File: src/rtl/emif_bus_frontend.sv
// ---------------------------------------------------------------------------
// emif_bus_frontend
//
// Upstream stage of the EMIF register-file slave. Turns the DSP's
// asynchronous EMIF strobes (nCS / nWE / nOE) into single-cycle request
// pulses in the c0 (PLL) clock domain. It latches address, byte enables and
// write data, and manages read-data return to the pad (driver enable and
// EMIF_nWAIT). The register file behind it sees a plain synchronous
// interface: a request pulse in, read data with a valid flag back.
//
// Optional feature (compile-time macro EMIF_RD_TIMEOUT_EN):
//   When defined, a read that gets no reg_rvalid within RD_TIMEOUT cycles
//   returns RD_ERR_WORD to the DSP. When undefined, a read waits for
//   reg_rvalid indefinitely and the timeout counter does not exist.
//
// Parameters:
//   ADDR_W       word-address width, reg_addr = {EMIF_A, EMIF_BA[1]}
//   DATA_W       EMIF data width
//   SYNC_STAGES  synchroniser depth on nCS/nWE/nOE (>= 2)
//   SETTLE       cycles waited after a write-strobe fall before sampling
//                the pins (>= 1)
//   RD_TIMEOUT   read timeout in cycles (EMIF_RD_TIMEOUT_EN only)
//   RD_ERR_WORD  data returned on read timeout (EMIF_RD_TIMEOUT_EN only)
//
// Ports:
//   c0          in   PLL system clock, rising edge
//   nRST        in   synchronous active-low reset
//   EMIF_nCS    in   async chip select, active-low
//   EMIF_nWE    in   async write enable, active-low
//   EMIF_nOE    in   async output enable, active-low
//   EMIF_nDQM   in   async byte enables, active-low
//   EMIF_A      in   async word address
//   EMIF_BA     in   async bank address; BA[1] is the address LSB
//   EMIF_D_in   in   data from the pad
//   EMIF_D_out  out  data to the pad
//   EMIF_D_oe   out  pad driver enable (high only while driving read data)
//   EMIF_nWAIT  out  active-low wait to the DSP
//   reg_addr    out  latched word address
//   reg_wdata   out  latched write data
//   reg_be      out  latched byte enables, active-high
//   reg_wr      out  single-cycle write request
//   reg_rd      out  single-cycle read request
//   reg_rdata   in   read data from the register file
//   reg_rvalid  in   reg_rdata valid (same cycle as reg_rd or later)
//   proto_err   out  sticky: nWE and nOE seen low together; reset clears it
// ---------------------------------------------------------------------------
module emif_bus_frontend #(
    parameter int ADDR_W      = 23,
    parameter int DATA_W      = 16,
    parameter int SYNC_STAGES = 2,
    parameter int SETTLE      = 2
`ifdef EMIF_RD_TIMEOUT_EN
    ,
    parameter int                RD_TIMEOUT  = 64,
    parameter logic [DATA_W-1:0] RD_ERR_WORD = 16'hBAD0
`endif
) (
    input  logic              c0,
    input  logic              nRST,
    input  logic              EMIF_nCS,
    input  logic              EMIF_nWE,
    input  logic              EMIF_nOE,
    input  logic [1:0]        EMIF_nDQM,
    input  logic [21:0]       EMIF_A,
    input  logic [1:0]        EMIF_BA,
    input  logic [DATA_W-1:0] EMIF_D_in,
    output logic [DATA_W-1:0] EMIF_D_out,
    output logic              EMIF_D_oe,
    output logic              EMIF_nWAIT,
    output logic [ADDR_W-1:0] reg_addr,
    output logic [DATA_W-1:0] reg_wdata,
    output logic [1:0]        reg_be,
    output logic              reg_wr,
    output logic              reg_rd,
    input  logic [DATA_W-1:0] reg_rdata,
    input  logic              reg_rvalid,
    output logic              proto_err
);

    typedef enum logic [2:0] {
        IDLE,
        WR_SETTLE,
        WR_HOLD,
        RD_REQ,
        RD_WAIT,
        RD_DRIVE,
        WAIT_IDLE
    } state_t;

    // One counter serves both the write settle delay and (optionally) the
    // read timeout; it is sized for whichever needs more range.
`ifdef EMIF_RD_TIMEOUT_EN
    localparam int CNT_MAX = (SETTLE > RD_TIMEOUT) ? SETTLE : RD_TIMEOUT;
`else
    localparam int CNT_MAX = SETTLE;
`endif
    localparam int CNT_W = (CNT_MAX < 2) ? 1 : $clog2(CNT_MAX);

    localparam logic [CNT_W-1:0] SETTLE_LAST = CNT_W'(SETTLE - 1);
`ifdef EMIF_RD_TIMEOUT_EN
    localparam logic [CNT_W-1:0] TIMEOUT_LAST = CNT_W'(RD_TIMEOUT - 1);
`endif

    // ------------------------------------------------------------------
    // Strobe synchronisers and edge detection
    // ------------------------------------------------------------------
    logic [SYNC_STAGES-1:0] cs_sync;
    logic [SYNC_STAGES-1:0] we_sync;
    logic [SYNC_STAGES-1:0] oe_sync;
    logic                   we_prev;
    logic                   oe_prev;

    logic cs_s;
    logic we_s;
    logic oe_s;
    logic we_fall;
    logic oe_fall;

    assign cs_s    = cs_sync[SYNC_STAGES-1];
    assign we_s    = we_sync[SYNC_STAGES-1];
    assign oe_s    = oe_sync[SYNC_STAGES-1];
    assign we_fall = we_prev & ~we_s;
    assign oe_fall = oe_prev & ~oe_s;

    // Address, data and byte enables are taken straight from the pins: the
    // EMIF timing keeps them stable for the whole time the strobe is low,
    // which covers the synchroniser and settle latency.
    logic [ADDR_W-1:0] pin_addr;
    assign pin_addr = ADDR_W'({EMIF_A, EMIF_BA[1]});

    // BA[0] carries no information for a 16-bit word-addressed slave.
    logic unused_ba0;
    assign unused_ba0 = EMIF_BA[0];

    // ------------------------------------------------------------------
    // FSM: next-state / next-output logic
    // ------------------------------------------------------------------
    state_t            state;
    state_t            state_d;
    logic [CNT_W-1:0]  cnt;
    logic [CNT_W-1:0]  cnt_d;
    logic              reg_wr_d;
    logic              reg_rd_d;
    logic [ADDR_W-1:0] reg_addr_d;
    logic [DATA_W-1:0] reg_wdata_d;
    logic [1:0]        reg_be_d;
    logic [DATA_W-1:0] d_out_d;
    logic              d_oe_d;
    logic              nwait_d;
    logic              proto_err_d;

    always_comb begin
        // NOTE: every signal written here gets a default first, so no path
        // through the case statement can leave one unassigned and infer a latch.
        state_d     = state;
        cnt_d       = cnt;
        reg_wr_d    = 1'b0;
        reg_rd_d    = 1'b0;
        reg_addr_d  = reg_addr;
        reg_wdata_d = reg_wdata;
        reg_be_d    = reg_be;
        d_out_d     = EMIF_D_out;
        d_oe_d      = 1'b0;  // only RD_DRIVE (or entry into it) raises this
        nwait_d     = 1'b1;  // only the read-wait path pulls this low
        // Both strobes low is illegal whatever the FSM is doing.
        proto_err_d = proto_err | (~we_s & ~oe_s);

        case (state)
            IDLE: begin
                if (!cs_s) begin
                    if (we_fall && oe_fall) begin
                        // Ambiguous access: issue nothing, wait for release.
                        state_d = WAIT_IDLE;
                    end else if (we_fall) begin
                        cnt_d   = '0;
                        state_d = WR_SETTLE;
                    end else if (oe_fall) begin
                        // Latch on entry so reg_addr/reg_be are valid while
                        // reg_rd is high during RD_REQ.
                        reg_addr_d = pin_addr;
                        reg_be_d   = ~EMIF_nDQM;
                        reg_rd_d   = 1'b1;
                        state_d    = RD_REQ;
                    end
                end
            end

            WR_SETTLE: begin
                if (cnt == SETTLE_LAST) begin
                    reg_addr_d  = pin_addr;
                    reg_wdata_d = EMIF_D_in;
                    reg_be_d    = ~EMIF_nDQM;
                    reg_wr_d    = 1'b1;
                    state_d     = WR_HOLD;
                end else begin
                    cnt_d = cnt + 1'b1;
                end
            end

            WR_HOLD: begin
                // One reg_wr per strobe, however long the strobe stays low.
                if (we_s || cs_s) begin
                    state_d = IDLE;
                end
            end

            RD_REQ: begin
                if (oe_s || cs_s) begin
                    state_d = IDLE;
                end else if (reg_rvalid) begin
                    // Zero-latency register file: skip the wait state.
                    d_out_d = reg_rdata;
                    d_oe_d  = 1'b1;
                    state_d = RD_DRIVE;
                end else begin
                    nwait_d = 1'b0;
                    cnt_d   = '0;
                    state_d = RD_WAIT;
                end
            end

            RD_WAIT: begin
                // A strobe release aborts the read; a reg_rvalid arriving
                // afterwards is simply never looked at.
                if (oe_s || cs_s) begin
                    state_d = IDLE;
                end else if (reg_rvalid) begin
                    d_out_d = reg_rdata;
                    d_oe_d  = 1'b1;
                    state_d = RD_DRIVE;
`ifdef EMIF_RD_TIMEOUT_EN
                end else if (cnt == TIMEOUT_LAST) begin
                    d_out_d = RD_ERR_WORD;
                    d_oe_d  = 1'b1;
                    state_d = RD_DRIVE;
                end else begin
                    nwait_d = 1'b0;
                    cnt_d   = cnt + 1'b1;
                end
`else
                end else begin
                    nwait_d = 1'b0;
                end
`endif
            end

            RD_DRIVE: begin
                if (oe_s || cs_s) begin
                    state_d = IDLE;
                end else begin
                    d_oe_d = 1'b1;
                end
            end

            WAIT_IDLE: begin
                if (we_s && oe_s && cs_s) begin
                    state_d = IDLE;
                end
            end

            default: begin
                state_d = IDLE;
            end
        endcase
    end

    // ------------------------------------------------------------------
    // State and output registers
    // ------------------------------------------------------------------
    always_ff @(posedge c0) begin
        // NOTE: sequential state uses non-blocking assignments only, so every
        // flop samples pre-edge values regardless of statement order.
        if (!nRST) begin
            // NOTE: the synchroniser flops are reset to the idle (high) strobe
            // level so the first cycles after reset cannot look like a fall.
            cs_sync    <= '1;
            we_sync    <= '1;
            oe_sync    <= '1;
            we_prev    <= 1'b1;
            oe_prev    <= 1'b1;
            state      <= IDLE;
            cnt        <= '0;
            reg_wr     <= 1'b0;
            reg_rd     <= 1'b0;
            reg_addr   <= '0;
            reg_wdata  <= '0;
            reg_be     <= '0;
            EMIF_D_out <= '0;
            EMIF_D_oe  <= 1'b0;
            EMIF_nWAIT <= 1'b1;
            proto_err  <= 1'b0;
        end else begin
            cs_sync    <= {cs_sync[SYNC_STAGES-2:0], EMIF_nCS};
            we_sync    <= {we_sync[SYNC_STAGES-2:0], EMIF_nWE};
            oe_sync    <= {oe_sync[SYNC_STAGES-2:0], EMIF_nOE};
            we_prev    <= we_s;
            oe_prev    <= oe_s;
            state      <= state_d;
            cnt        <= cnt_d;
            reg_wr     <= reg_wr_d;
            reg_rd     <= reg_rd_d;
            reg_addr   <= reg_addr_d;
            reg_wdata  <= reg_wdata_d;
            reg_be     <= reg_be_d;
            EMIF_D_out <= d_out_d;
            EMIF_D_oe  <= d_oe_d;
            EMIF_nWAIT <= nwait_d;
            proto_err  <= proto_err_d;
        end
    end

endmodule
File: config.mk
export PLATFORM = ihp-sg13g2
export DESIGN_NAME = emif_bus_frontend
export DESIGN_NICKNAME = d
export VERILOG_FILES = /design/src/rtl/emif_bus_frontend.sv
export SDC_FILE = /design/constraint.sdc
export NUM_CORES = 1
export LEC_CHECK = 0
export ABC_AREA = 1
export BUFFER_PORTS_ARGS = -buffer_cell sg13g2_buf_1
export CORE_MARGIN = 20
export CORE_UTILIZATION = 50
export DETAILED_ROUTE_END_ITERATION = 7
export PLACE_DENSITY_LB_ADDON = 0.05
export SLEW_MARGIN = 40
export SYNTH_ARGS = -nofsm -noshare
export SYNTH_HDL_FRONTEND = slang
export SYNTH_SLANG_ARGS = --single-unit
File: constraint.sdc
create_clock -name c0 -period 1.45 [get_ports c0]
set_input_delay 0.0725 -clock c0 [delete_from_list [all_inputs] [get_ports c0]]
set_output_delay 0.0725 -clock c0 [all_outputs]
set_load 0.02 [all_outputs]
# Word-level counts from Yosys, hierarchy flattened
# Index checks and enable logic that the tools add are counted.
[word_totals] regBits=74 input_bits=64 wordCells=102
[op_classes] addsub=1 n_eq_ne=19 mux=38 n_bitwise=11 reduce_logical=17
[ops] op="$mux 23" count=5
[ops] op="$pmux 23 s2" count=1
[ops] op="$mux 3" count=11
[ops] op="$ne 2x2->1 const B" count=11
[ops] op="$pmux 3 s7" count=1
[ops] op="$mux 1" count=12
[ops] op="$reduce_and 6->1" count=2
[ops] op="$mux 2" count=5
[ops] op="$eq 3x3->1 const B" count=3
[ops] op="$reduce_and 7->1" count=1
[ops] op="$eq 3x2->1 const B" count=2
[ops] op="$not 1->1" count=6
[ops] op="$reduce_or 5->1" count=1
[ops] op="$ne 4x4->1 const B" count=1
[ops] op="$pmux 2 s2" count=1
[ops] op="$reduce_and 2->1" count=2
[ops] op="$and 1x1->1" count=3
[ops] op="$eq 3x1->1 const B" count=1
[ops] op="$logic_and 1x1->1" count=3
[ops] op="$logic_not 3->1" count=1
[ops] op="$ne 3x3->1 const B" count=1
[ops] op="$pmux 1 s3" count=1
[ops] op="$reduce_and 3->1" count=1
[ops] op="$reduce_bool 3->1" count=1
[ops] op="8 further kinds" count=9

# Longest topological paths before layout
# Gate-level depths: netlist of the first run.
[logic_depth] ltp_word=7 depth_mapped=10 depth_no_buf=9

# Worst setup path before layout of the first run
# OpenSTA, ideal clock, no wires.
[synth_path] path_type="reg-to-reg" from="register state[2]" to="register reg_be[0]" t_arrival_ns=0.942 slack_ns=0.389 path_stages_with_launch=11 path_buffers=2 synth_period_minus_slack_ns=1.061 cell_sequence="dfrbpq_1 -> inv_1 -> nand2_2 -> inv_2 -> nand2_1 -> nand2_2 -> and2_1 -> buf_8 -> buf_16 -> nor2_2 -> nor2_2"
[synth_via] elab_chain_cells=3 word_cells_on_any_way=10 cone_classes="eq/ne: 6; mux: 1; reduce/logical: 3"
[synth_lines] element="start: declaration" line="138" rtl="state_t state;"
[synth_lines] element="start signal: assignment" line="298" rtl="state <= state_d;"
[synth_lines] element="$eq 3x1->1 / $logic_not 3->1 (equally long branches)" line="168" rtl="case (state)"
[synth_lines] element="$ne 2x2->1 (no source line) / $reduce_bool 2->1 (equally long branches)"
[synth_lines] element="$reduce_and 6->1 (no source line)"
[synth_lines] element="end signal: assignment" line="304" rtl="reg_be <= reg_be_d;"
[synth_lines] element="end: declaration" line="72" rtl="output logic [1:0] reg_be,"
# Parallel ways exist; a longest one is shown, timed or not.
# A chain may end at the register's enable or synchronous reset.

# Worst setup path in the final report of the first run
[layout_path] from="register state[0]" to="register reg_addr[2]"
[layout_via] elab_chain_cells=3 word_cells_on_any_way=10 cone_classes="eq/ne: 6; mux: 1; reduce/logical: 3"
[layout_lines] element="$eq 3x1->1 / $logic_not 3->1 (equally long branches)" line="168"
[layout_lines] element="$ne 2x2->1 (no source line) / $reduce_bool 2->1 (equally long branches)"
[layout_lines] element="$reduce_and 6->1 (no source line)"
[layout_lines] element="end signal: assignment" line="302" rtl="reg_addr <= reg_addr_d;"
[layout_lines] element="end: declaration" line="70" rtl="output logic [ADDR_W-1:0] reg_addr,"
# Parallel ways exist; a longest one is shown, timed or not.

==> results of run 1 <==
-- sequential cells by signal, indices dropped and copies added, names as in the netlist, 2 cells and up --
signal and count:
state 3, reg_wdata 16, reg_be 2, oe_sync 2, EMIF_D_out 16, we_sync 2, cs_sync 2, reg_addr 23
-- through the flow --
stage	hold WS [ns]	area, um^2	power [uW]
floorplan	0.169	7000	4330
global placement	0.230	7930	4550
detailed placement	0.229	7930	4580
CTS	0.00310	9290	6080
global route	0.0140	9300	6380
finish	0.0158	9300	6080
-- worst max-delay path: cells and delay by family, from the launching register on --
| family | cells | cell delay (ns) |
|---|---|---|
| flops | 1 | 0.23 |
| simple gates | 7 | 0.71 |
| buf+inv | 2 | 0.26 |
-- layer usage --
metal   vias up  wire length (um)  share of wire [%]  track usage [%]
Metal4        2               355                2.4                0
Metal3       73              5670                 39             12.0
Metal2     1501              8480                 58             23.7
Metal1     1829                 -                  -                -
Metal5        -                 8              0.055                0
-- layout make-up --
| class | count | area, um^2 | area share, % |
|---|---|---|---|
| multi-input cells | 251 | 2300 | 24.7 |
| clock buffers | 17 | 392 | 4.22 |
| inverters | 52 | 285 | 3.06 |
| repair buffers | 219 | 2130 | 22.9 |
| flip-flops and latches | 74 | 3630 | 39.0 |
| tie cells | 74 | 537 | 5.78 |
| clock inverters | 6 | 32.7 | 0.351 |
-- worst max-delay path by stage --
| stage | from | cells past startpoint | end | slack, ns |
|---|---|---|---|---|
| after floorplan | state[2] | 10 | reg_be[0] | 0.39 |
| after global placement | state[0] | 9 | reg_be[1] | 0.16 |
| after detailed placement | oe_sync[1] | 8 | reg_addr[2] | 0.11 |
| after CTS | oe_sync[1] | 8 | reg_addr[2] | 0.08 |
| after global routing | oe_sync[1] | 8 | reg_addr[2] | 0.003 |
| final | state[0] | 9 | reg_addr[2] | 0.11 |
-- where the power goes --
group / switching (uW) / internal (uW) / total (uW)
Sequential: 105 / 3090 / 3200
Combinational: 895 / 588 / 1480
Clock: 551 / 843 / 1390
Total: 1550 / 4520 / 6080
-- what timing repair did --
action                                 in CTS  in global routing
gates resized for setup                     0                  3
hold buffers                               57                  0
endpoints found under the hold margin      56                  0
setup endpoints to repair                   0                  9
-- cells by family (layout without fill, tap and decap cells) --
family | Yosys count | count (layout) | synth area share, %
AOI/OAI and AO/OA | 73 | 73 | 10.3
buffers and inverters | 73 | 294 | 8.33
DFF | 74 | 74 | 56.0
other | 1 | 74 | 0.112
and+or+nand+nor | 178 | 178 | 25.2
-- cell usage after synthesis --
library cell | count | area (um^2)
a21oi_1 | 39 | 354
a21oi_2 | 1 | 14.5
and2_1 | 1 | 9.07
buf_1 | 13 | 94.3
buf_16 | 2 | 90.7
buf_2 | 5 | 45.4
buf_8 | 1 | 23.6
dfrbpq_1 | 74 | 3630
inv_1 | 51 | 278
inv_2 | 1 | 7.26
nand2_1 | 49 | 356
nand2_2 | 3 | 32.7
nand2b_1 | 6 | 54.4
nand3_1 | 14 | 127
nand3b_1 | 23 | 292
nor2_1 | 34 | 247
nor2_2 | 42 | 457
nor2b_1 | 2 | 18.1
nor3_1 | 4 | 36.3
o21ai_1 | 33 | 299
tiehi | 1 | 7.26
==> impl_metrics.env, run 1 <==
export IMPL_status="complete, but fails checks"
export IMPL_violations="fanout limit"
export IMPL_clkTransAtPathRegs_ns=0.03
export IMPL_worst_slew_pin_slew_ns=0.195
export IMPL_grt_overflow=0
export IMPL_wire_per_inst_um=21.0
export IMPL_drive_gt1_share_pct=9.96
export IMPL_finalHoldViolations=0
export IMPL_crit_chain="nor2_2 > nand2_2 > inv_2 > nand2_1 > nand2_2 > and2_1 > buf_4 > nor2_2 > nor2_2"
export IMPL_crit_slowest_cell="dfrbpq_1"
export IMPL_cts_sinks=74
export IMPL_synth_distinct_cells=21
export IMPL_dieArea_um2=23600
export IMPL_syn_cell_area_um2=6470
export IMPL_hp_class="input pin to flip-flop"
export IMPL_drc=0
export IMPL_cts_buffers_inserted=17
export IMPL_grt_usage_pct=8.55
export IMPL_tns_ns=0
export IMPL_power_density_nw_per_um2=654
export IMPL_start_kind="flip-flop"
export IMPL_rows=29
export IMPL_worst_slack_ns=0.111
export IMPL_core_um2=12400
export IMPL_r2r_setup_slack_ns=0.11
export IMPL_min_from="EMIF_A[7]"
export IMPL_drtIter0Drc=153
export IMPL_r2r_start="state[0]"
export IMPL_n_fill_cell=553
export IMPL_max_cap_violations=0
export IMPL_tritoncts="built"
export IMPL_finalClockSkew_ns=0.00443
export IMPL_slew_headroom_pct=92.2
export IMPL_avgSynthCellArea_um2=16.2
export IMPL_grt_pass1_wl_mm=22.6
export IMPL_nNetsFinal=753
export IMPL_setup_viol=0
export IMPL_hold_depth=4
export IMPL_final_cells=693
export IMPL_fin_crit_ns=1.34
export IMPL_min_to="reg_addr[8]"
export IMPL_fanout_violations=1
export IMPL_initial_core_util_pct=52.1
export IMPL_ir_drop_uv=5920
export IMPL_drv_slew=0
export IMPL_cp_end_kind="flip-flop"
export IMPL_final_common_cell="buf_1"
export IMPL_cts_root_buf="buf_4"
export IMPL_final_cell_mix="buf_1 (157), dfrbpq_1 (74), tiehi (74), inv_1 (57), dlygate4sd3_1 (57)"
export IMPL_post_route_period_util_pct=92.4
export IMPL_syn_inst=399
export IMPL_die_h_um=154
export IMPL_grt_pass1_vias=3443
export IMPL_ys_warn_count=1
export IMPL_diodes=0
export IMPL_rsz0062_at_grt="no"
export IMPL_cts_setup_buffers=0
export IMPL_arrival_ns=1.55
export IMPL_ys_seq_area_share_pct=56.0
export IMPL_cpPeakStageDelay_ns=0.23
export IMPL_path_class="flip-flop to flip-flop"
export IMPL_cp_data_required_time_ns=1.66
export IMPL_fmax_mhz=747
export IMPL_io_pins=126
export IMPL_die_w_um=154
export IMPL_vias=3405
export IMPL_place_congestion=0.531
export IMPL_leakage_uw=0.260
export IMPL_taps=0
export IMPL_dp_slack_ns=0.114
export IMPL_timing_rr_end="reg_addr[2]"
export IMPL_antenna_found_initial=0
export IMPL_h_tree_depth=4
export IMPL_fin_util_pct=74.9
export IMPL_place_inst=613
export IMPL_io_buffers=124
export IMPL_wirelength_mm=14.5
export IMPL_drtAntennaViolNets=0
export IMPL_ys_ff_latch=74
export IMPL_clk_latency_ns=0.33
export IMPL_r2r_cells=9
export IMPL_cp_max_fo=8
export IMPL_critPathMostFrequentCell="nor2_2"
export IMPL_drtPass1Iterations=4
export IMPL_via_per_inst=4.91
export IMPL_areaGrowthSynthToFinish_pct=43.7
export IMPL_clk_path_buf_depth=2
export IMPL_grt_max_degree=17
export IMPL_dpl_hpwl_mm=10.5
No activity file was read; power rests on OpenSTA's default activity.
==> inputs of run 2 (changes only) <==
--- a/config.mk
+++ b/config.mk
@@ -7,6 +7,7 @@
 export LEC_CHECK = 0
 export ABC_AREA = 1
 export BUFFER_PORTS_ARGS = -buffer_cell sg13g2_buf_1
+export CORE_ASPECT_RATIO = 1.4
 export CORE_MARGIN = 20
 export CORE_UTILIZATION = 50
 export DETAILED_ROUTE_END_ITERATION = 7
==> impl_metrics.env, run 2 (synthesized netlist as in run 1, its figures left out) <==
export IMPL_status="complete, but fails checks"
export IMPL_violations="fanout limit"
export IMPL_wl_metal2_mm=8.14
export IMPL_core_um2=12300
export IMPL_clkTransAtPathRegs_ns=0.03
export IMPL_whs_ns=0.00805
export IMPL_h_tree_depth=4
export IMPL_regMostFlops="reg_addr"
export IMPL_diodes=0
export IMPL_grt_usage_pct=8.62
export IMPL_post_cts_resized=0
export IMPL_cp_max_fo=8
export IMPL_route_metal3_wl_mm=5.79
export IMPL_cts_root_buf="buf_4"
export IMPL_die_w_um=136
export IMPL_post_route_period_util_pct=93.7
export IMPL_tns_ns=0
export IMPL_cp_end_kind="flip-flop"
export IMPL_gr_usage_metal4_pct=0.134
export IMPL_grtUsagemetal2_pct=23.4
export IMPL_taps=0
export IMPL_start_kind="flip-flop"
export IMPL_final_common_cell="buf_1"
export IMPL_rsz0062_at_grt="no"
export IMPL_wl_metal4_um=634
export IMPL_ir_drop_uv=9550
export IMPL_finalClockSkew_ns=0.00286
export IMPL_tritoncts="built"
export IMPL_cts_sinks=74
export IMPL_grt_overflow=0
export IMPL_drc=0
export IMPL_fanout_violations=1
export IMPL_slew_headroom_pct=88.0
export IMPL_fmax_mhz=736
export IMPL_drtPass1Iterations=4
export IMPL_cp_data_required_time_ns=1.66
export IMPL_grt_pass1_vias=3465
export IMPL_path_class="flip-flop to flip-flop"
export IMPL_drtIter0Drc=219
export IMPL_place_congestion=0.536
export IMPL_final_cell_mix="buf_1 (155), dfrbpq_1 (74), tiehi (74), dlygate4sd3_1 (59), inv_1 (57)"
export IMPL_multiInputGateArea_um2=2300
export IMPL_areaGrowthSynthToFinish_pct=45.2
export IMPL_vias=3409
export IMPL_wirelength_mm=14.6
export IMPL_dieArea_um2=23800
export IMPL_dpl_hpwl_mm=10.6
export IMPL_drv_slew=0
export IMPL_drtAntennaViolNets=0
export IMPL_regArea_um2=3630
export IMPL_max_cap_violations=0
export IMPL_clk_path_buf_depth=2
export IMPL_n_fill_cell=524
export IMPL_drive_gt1_share_pct=10.3
export IMPL_setup_viol=0
export IMPL_power_density_nw_per_um2=658
export IMPL_busiest_layer="Metal2"
export IMPL_nNetsFinal=756
export IMPL_io_pins=126
export IMPL_io_buffers=124
export IMPL_antenna_found_initial=0
export IMPL_initial_core_util_pct=52.7
export IMPL_grt_pass1_wl_mm=22.6
export IMPL_wire_per_inst_um=21.0
export IMPL_reg_top3="reg_addr: 23 flops, EMIF_D_out: 16 flops, reg_wdata: 16 flops"
export IMPL_leakage_uw=0.250
export IMPL_via_per_inst=4.90
export IMPL_cts_buffers_inserted=17
export IMPL_largest_register_ffs=23
export IMPL_worst_slew_pin_slew_ns=0.302
export IMPL_arrival_ns=1.57
export IMPL_metal3_usage_pct=12.1
export IMPL_rows=34
export IMPL_clk_latency_ns=0.33
export IMPL_fin_crit_ns=1.36
export IMPL_grt_max_degree=17
export IMPL_finalHoldViolations=0
export IMPL_hp_class="input pin to flip-flop"
export IMPL_die_h_um=175
-- run 2: cell count changes in the layout (fill, tap and decap cells not counted) --
cell | before | now
buf_1 | 157 | 155
buf_4 | 3 | 2
buf_8 | 16 | 20
dlygate4sd3_1 | 57 | 59
-- run 2: what timing repair did --
action,in CTS,in global routing
endpoints found under the hold margin,59,0
setup buffers,0,0
hold buffers,59,0
-- run 2: critical path, stage by stage (launching register included) --
cell and delay [ns]:
dfrbpq_1 0.23, nor2_2 0.11, nand2_2 0.12, inv_2 0.06, nand2_1 0.08, nand2_2 0.04, buf_1 0.17, buf_1 0.21
nand3b_1 0.11, nand2_1 0.06, nor2_1 0.05
-- run 2: path summary, 6_finish.rpt --
kind / slack [ns] / start / end / cells after the start
worst max-delay path: 0.09 / state[0] / reg_addr[19] / 10
worst min-delay path: 0.008 / nRST / reg_be[1] / 3
worst min register to register: 0.27 / oe_sync[0] / oe_sync[1] / 1
worst max register to register: 0.09 / state[0] / reg_addr[19] / 10
-- run 2: cell type report --
type                       count  share of cell area, %
clock buffer                  17                   4.17
clock inverter                 6                  0.348
inverter                      52                   3.03
multi-input combinational    251                   24.5
sequential                    74                   38.6
tie                           74                   5.72
timing repair buffer         222                   23.7
-- run 2: power breakdown --
part	total (uW)	internal, uW	switching, uW
logic	1600	679	920
registers	3200	3090	109
clock network	1380	842	533
-- run 2: through the flow --
step | setup slack [ns] | util [%] | area, um^2 | cells | total power (uW)
after floorplan | 0.389 | - | 7000 | 472 | 4330
after global placement | 0.165 | 65.2 | 8010 | 614 | 4670
after detailed placement | 0.124 | 65.2 | 8010 | 614 | 4710
after CTS | 0.115 | 76.5 | 9390 | 696 | 6200
after global routing | 0.00267 | 76.5 | 9390 | 696 | 6470
final | 0.0910 | 76.5 | 9390 | 696 | 6180
-- run 2: routing by layer --
layer,part of all wire [%],vias up
Metal1,-,1838
Metal3,40,103
Metal4,4.3,2
Metal5,0.14,-
Metal2,56,1466
==> inputs of run 3 (changes only) <==
--- a/config.mk
+++ b/config.mk
@@ -11,7 +11,7 @@
 export CORE_MARGIN = 20
 export CORE_UTILIZATION = 50
 export DETAILED_ROUTE_END_ITERATION = 7
-export PLACE_DENSITY_LB_ADDON = 0.05
+export PLACE_DENSITY = 0.8
 export SLEW_MARGIN = 40
 export SYNTH_ARGS = -nofsm -noshare
 export SYNTH_HDL_FRONTEND = slang
==> constraint.sdc (replaced) <==
create_clock -name c0 -period 1.3 [get_ports c0]
set_input_delay 0.065 -clock c0 [delete_from_list [all_inputs] [get_ports c0]]
set_output_delay 0.065 -clock c0 [all_outputs]
set_load 0.02 [all_outputs]
==> impl_metrics.env, run 3 (synthesized netlist as in run 1, its figures left out) <==
export IMPL_hp_class="input pin to flip-flop"
export IMPL_finalClockSkew_ns=0.00406
export IMPL_drc=0
export IMPL_wirelength_mm=16.9
export IMPL_crit_chain="buf_1 > nand3_1 > a21oi_2 > nand2_2 > buf_1 > o21ai_1 > a21oi_1"
export IMPL_cp_data_required_time_ns=1.51
export IMPL_violations="fanout limit"
export IMPL_clk_path_buf_depth=2
export IMPL_taps=0
export IMPL_drtIter0Drc=189
export IMPL_fin_crit_ns=1.27
export IMPL_setup_viol=0
export IMPL_comb_power_share_pct=26.0
export IMPL_critPathLaunch="state[0]"
export IMPL_dpl_hpwl_mm=10.9
export IMPL_place_congestion=0.546
export IMPL_drtPass1Iterations=5
export IMPL_ir_drop_uv=8540
export IMPL_arrival_ns=1.48
export IMPL_p_switching_uw=1820
export IMPL_tns_ns=0
export IMPL_p_int_uw=5120
export IMPL_post_route_period_util_pct=97.6
export IMPL_worst_slew_pin_slew_ns=0.193
export IMPL_cp_endpoint="EMIF_D_out[1]"
export IMPL_initial_core_util_pct=52.7
export IMPL_power_density_nw_per_um2=731
export IMPL_leakage_uw=0.245
export IMPL_die_w_um=136
export IMPL_tritoncts="built"
export IMPL_core_um2=12300
export IMPL_status="complete, but fails checks"
export IMPL_cts_root_buf="buf_4"
export IMPL_io_pins=126
export IMPL_fmax_mhz=788
export IMPL_cts_buffers_inserted=17
export IMPL_start_kind="flip-flop"
export IMPL_reg_top3="reg_addr: 23 flops, EMIF_D_out: 16 flops, reg_wdata: 16 flops"
export IMPL_clkTransAtPathRegs_ns=0.03
export IMPL_drive_gt1_share_pct=11.0
export IMPL_critical_path_depth=7
export IMPL_max_cap_violations=0
export IMPL_p_clk_share_pct=22.5
export IMPL_grt_max_degree=17
export IMPL_netSwitchingFraction_pct=26.2
export IMPL_areaGrowthSynthToFinish_pct=46.9
export IMPL_dieArea_um2=23800
export IMPL_io_buffers=124
export IMPL_final_cell_mix="buf_1 (164), dfrbpq_1 (74), tiehi (74), dlygate4sd3_1 (60), inv_1 (57)"
export IMPL_worst_path_buf_inv=2
export IMPL_r2r_cells=7
export IMPL_die_h_um=175
export IMPL_grt_usage_pct=9.54
export IMPL_wl_metal2_mm=9.37
export IMPL_grt_pass1_wl_mm=24.7
export IMPL_grt_pass1_vias=3493
export IMPL_drtAntennaViolNets=0
export IMPL_slew_headroom_pct=92.3
export IMPL_timing_rr_end="EMIF_D_out[1]"
export IMPL_finalHoldViolations=0
export IMPL_nNetsFinal=769
export IMPL_final_common_cell="buf_1"
export IMPL_cp_end_kind="flip-flop"
export IMPL_wl_metal4_um=958
export IMPL_wire_per_inst_um=23.8
export IMPL_regMostFlops="reg_addr"
export IMPL_critPathMostFrequentCell="buf_1"
export IMPL_cts_sinks=74
export IMPL_r2r_setup_slack_ns=0.03
export IMPL_grt_overflow=0
export IMPL_route_metal3_wl_mm=6.53
export IMPL_via_per_inst=5.17
export IMPL_clk_latency_ns=0.33
export IMPL_rows=34
export IMPL_path_class="flip-flop to flip-flop"
export IMPL_cpPeakStageDelay_ns=0.22
export IMPL_vias=3664
export IMPL_fin_util_pct=77.4
export IMPL_crit_slowest_cell="dfrbpq_1"
export IMPL_drv_slew=0
export IMPL_seqPwrFrac_pct=51.4
export IMPL_critPathTopFamily="compound AO/OA/AOI/OAI gates"
export IMPL_fanout_violations=1
export IMPL_cp_max_fo=7
export IMPL_r2r_start="state[0]"
export IMPL_diodes=0
export IMPL_h_tree_depth=4
export IMPL_antenna_found_initial=0
export IMPL_largest_register_ffs=23
run 3: routing by layer:
layer / track usage [%] / up-vias / part of all wire, %
Metal5: 0 / - / 0.22
Metal4: 0.307 / 6 / 5.7
Metal3: 12.8 / 159 / 39
Metal2: 26.4 / 1622 / 55
Metal1: - / 1877 / -
run 3: how the worst min path moves through the flow:
stage / start / to / cells past startpoint
after floorplan: EMIF_nCS / cs_sync[0] / 1
after global placement: EMIF_nCS / cs_sync[0] / 2
after detailed placement: EMIF_nOE / oe_sync[0] / 2
after CTS: EMIF_A[19] / reg_addr[20] / 4
after global routing: EMIF_A[19] / reg_addr[20] / 4
final: EMIF_A[19] / reg_addr[20] / 4
run 3: worst min-delay path, delay by kind of cell:
| kind | cells | cell delay [ns] |
|---|---|---|
| AND/OR/NAND/NOR | 3 | 0.19 |
| buffers and inverters | 1 | 0.05 |
run 3: metrics by stage:
step	hold WS [ns]	setup slack, ns	area (um^2)	total power [uW]	cells
2_1_floorplan	0.162	0.239	7000	4820	472
3_3_place_gp	0.221	0.0346	8000	5120	614
3_5_place_dp	0.220	-0.0210	8000	5180	614
4_1_cts	0.00201	0.0152	9400	6860	697
5_1_grt	0.00810	-0.0674	9500	7240	709
6_report	0.0166	0.0306	9500	6940	709
run 3: timing repair:
action                                  CTS  global route
hold buffers                             60             0
pin swaps                                 0             5
gates resized for setup                   1             3
endpoints found under the setup margin   17            36
setup buffers                             0            12
endpoints found under the hold margin    59             0
run 3: cell type report:
class / instances / area, um^2
clock buffer: 17 / 392
clock inverter: 6 / 32.7
fill: 505 / 2770
inverter: 52 / 285
multi-input combinational: 251 / 2310
sequential: 74 / 3630
tie: 74 / 537
timing repair buffer: 235 / 2320
run 3: power groups by stage:
stage	logic (uW)	registers, uW	clock network [uW]
final	1810	3570	1560
after global routing	1970	3590	1670
after CTS	1700	3570	1580
after detailed placement	1580	3600	0
after global placement	1530	3590	0
after floorplan	1110	3710	0
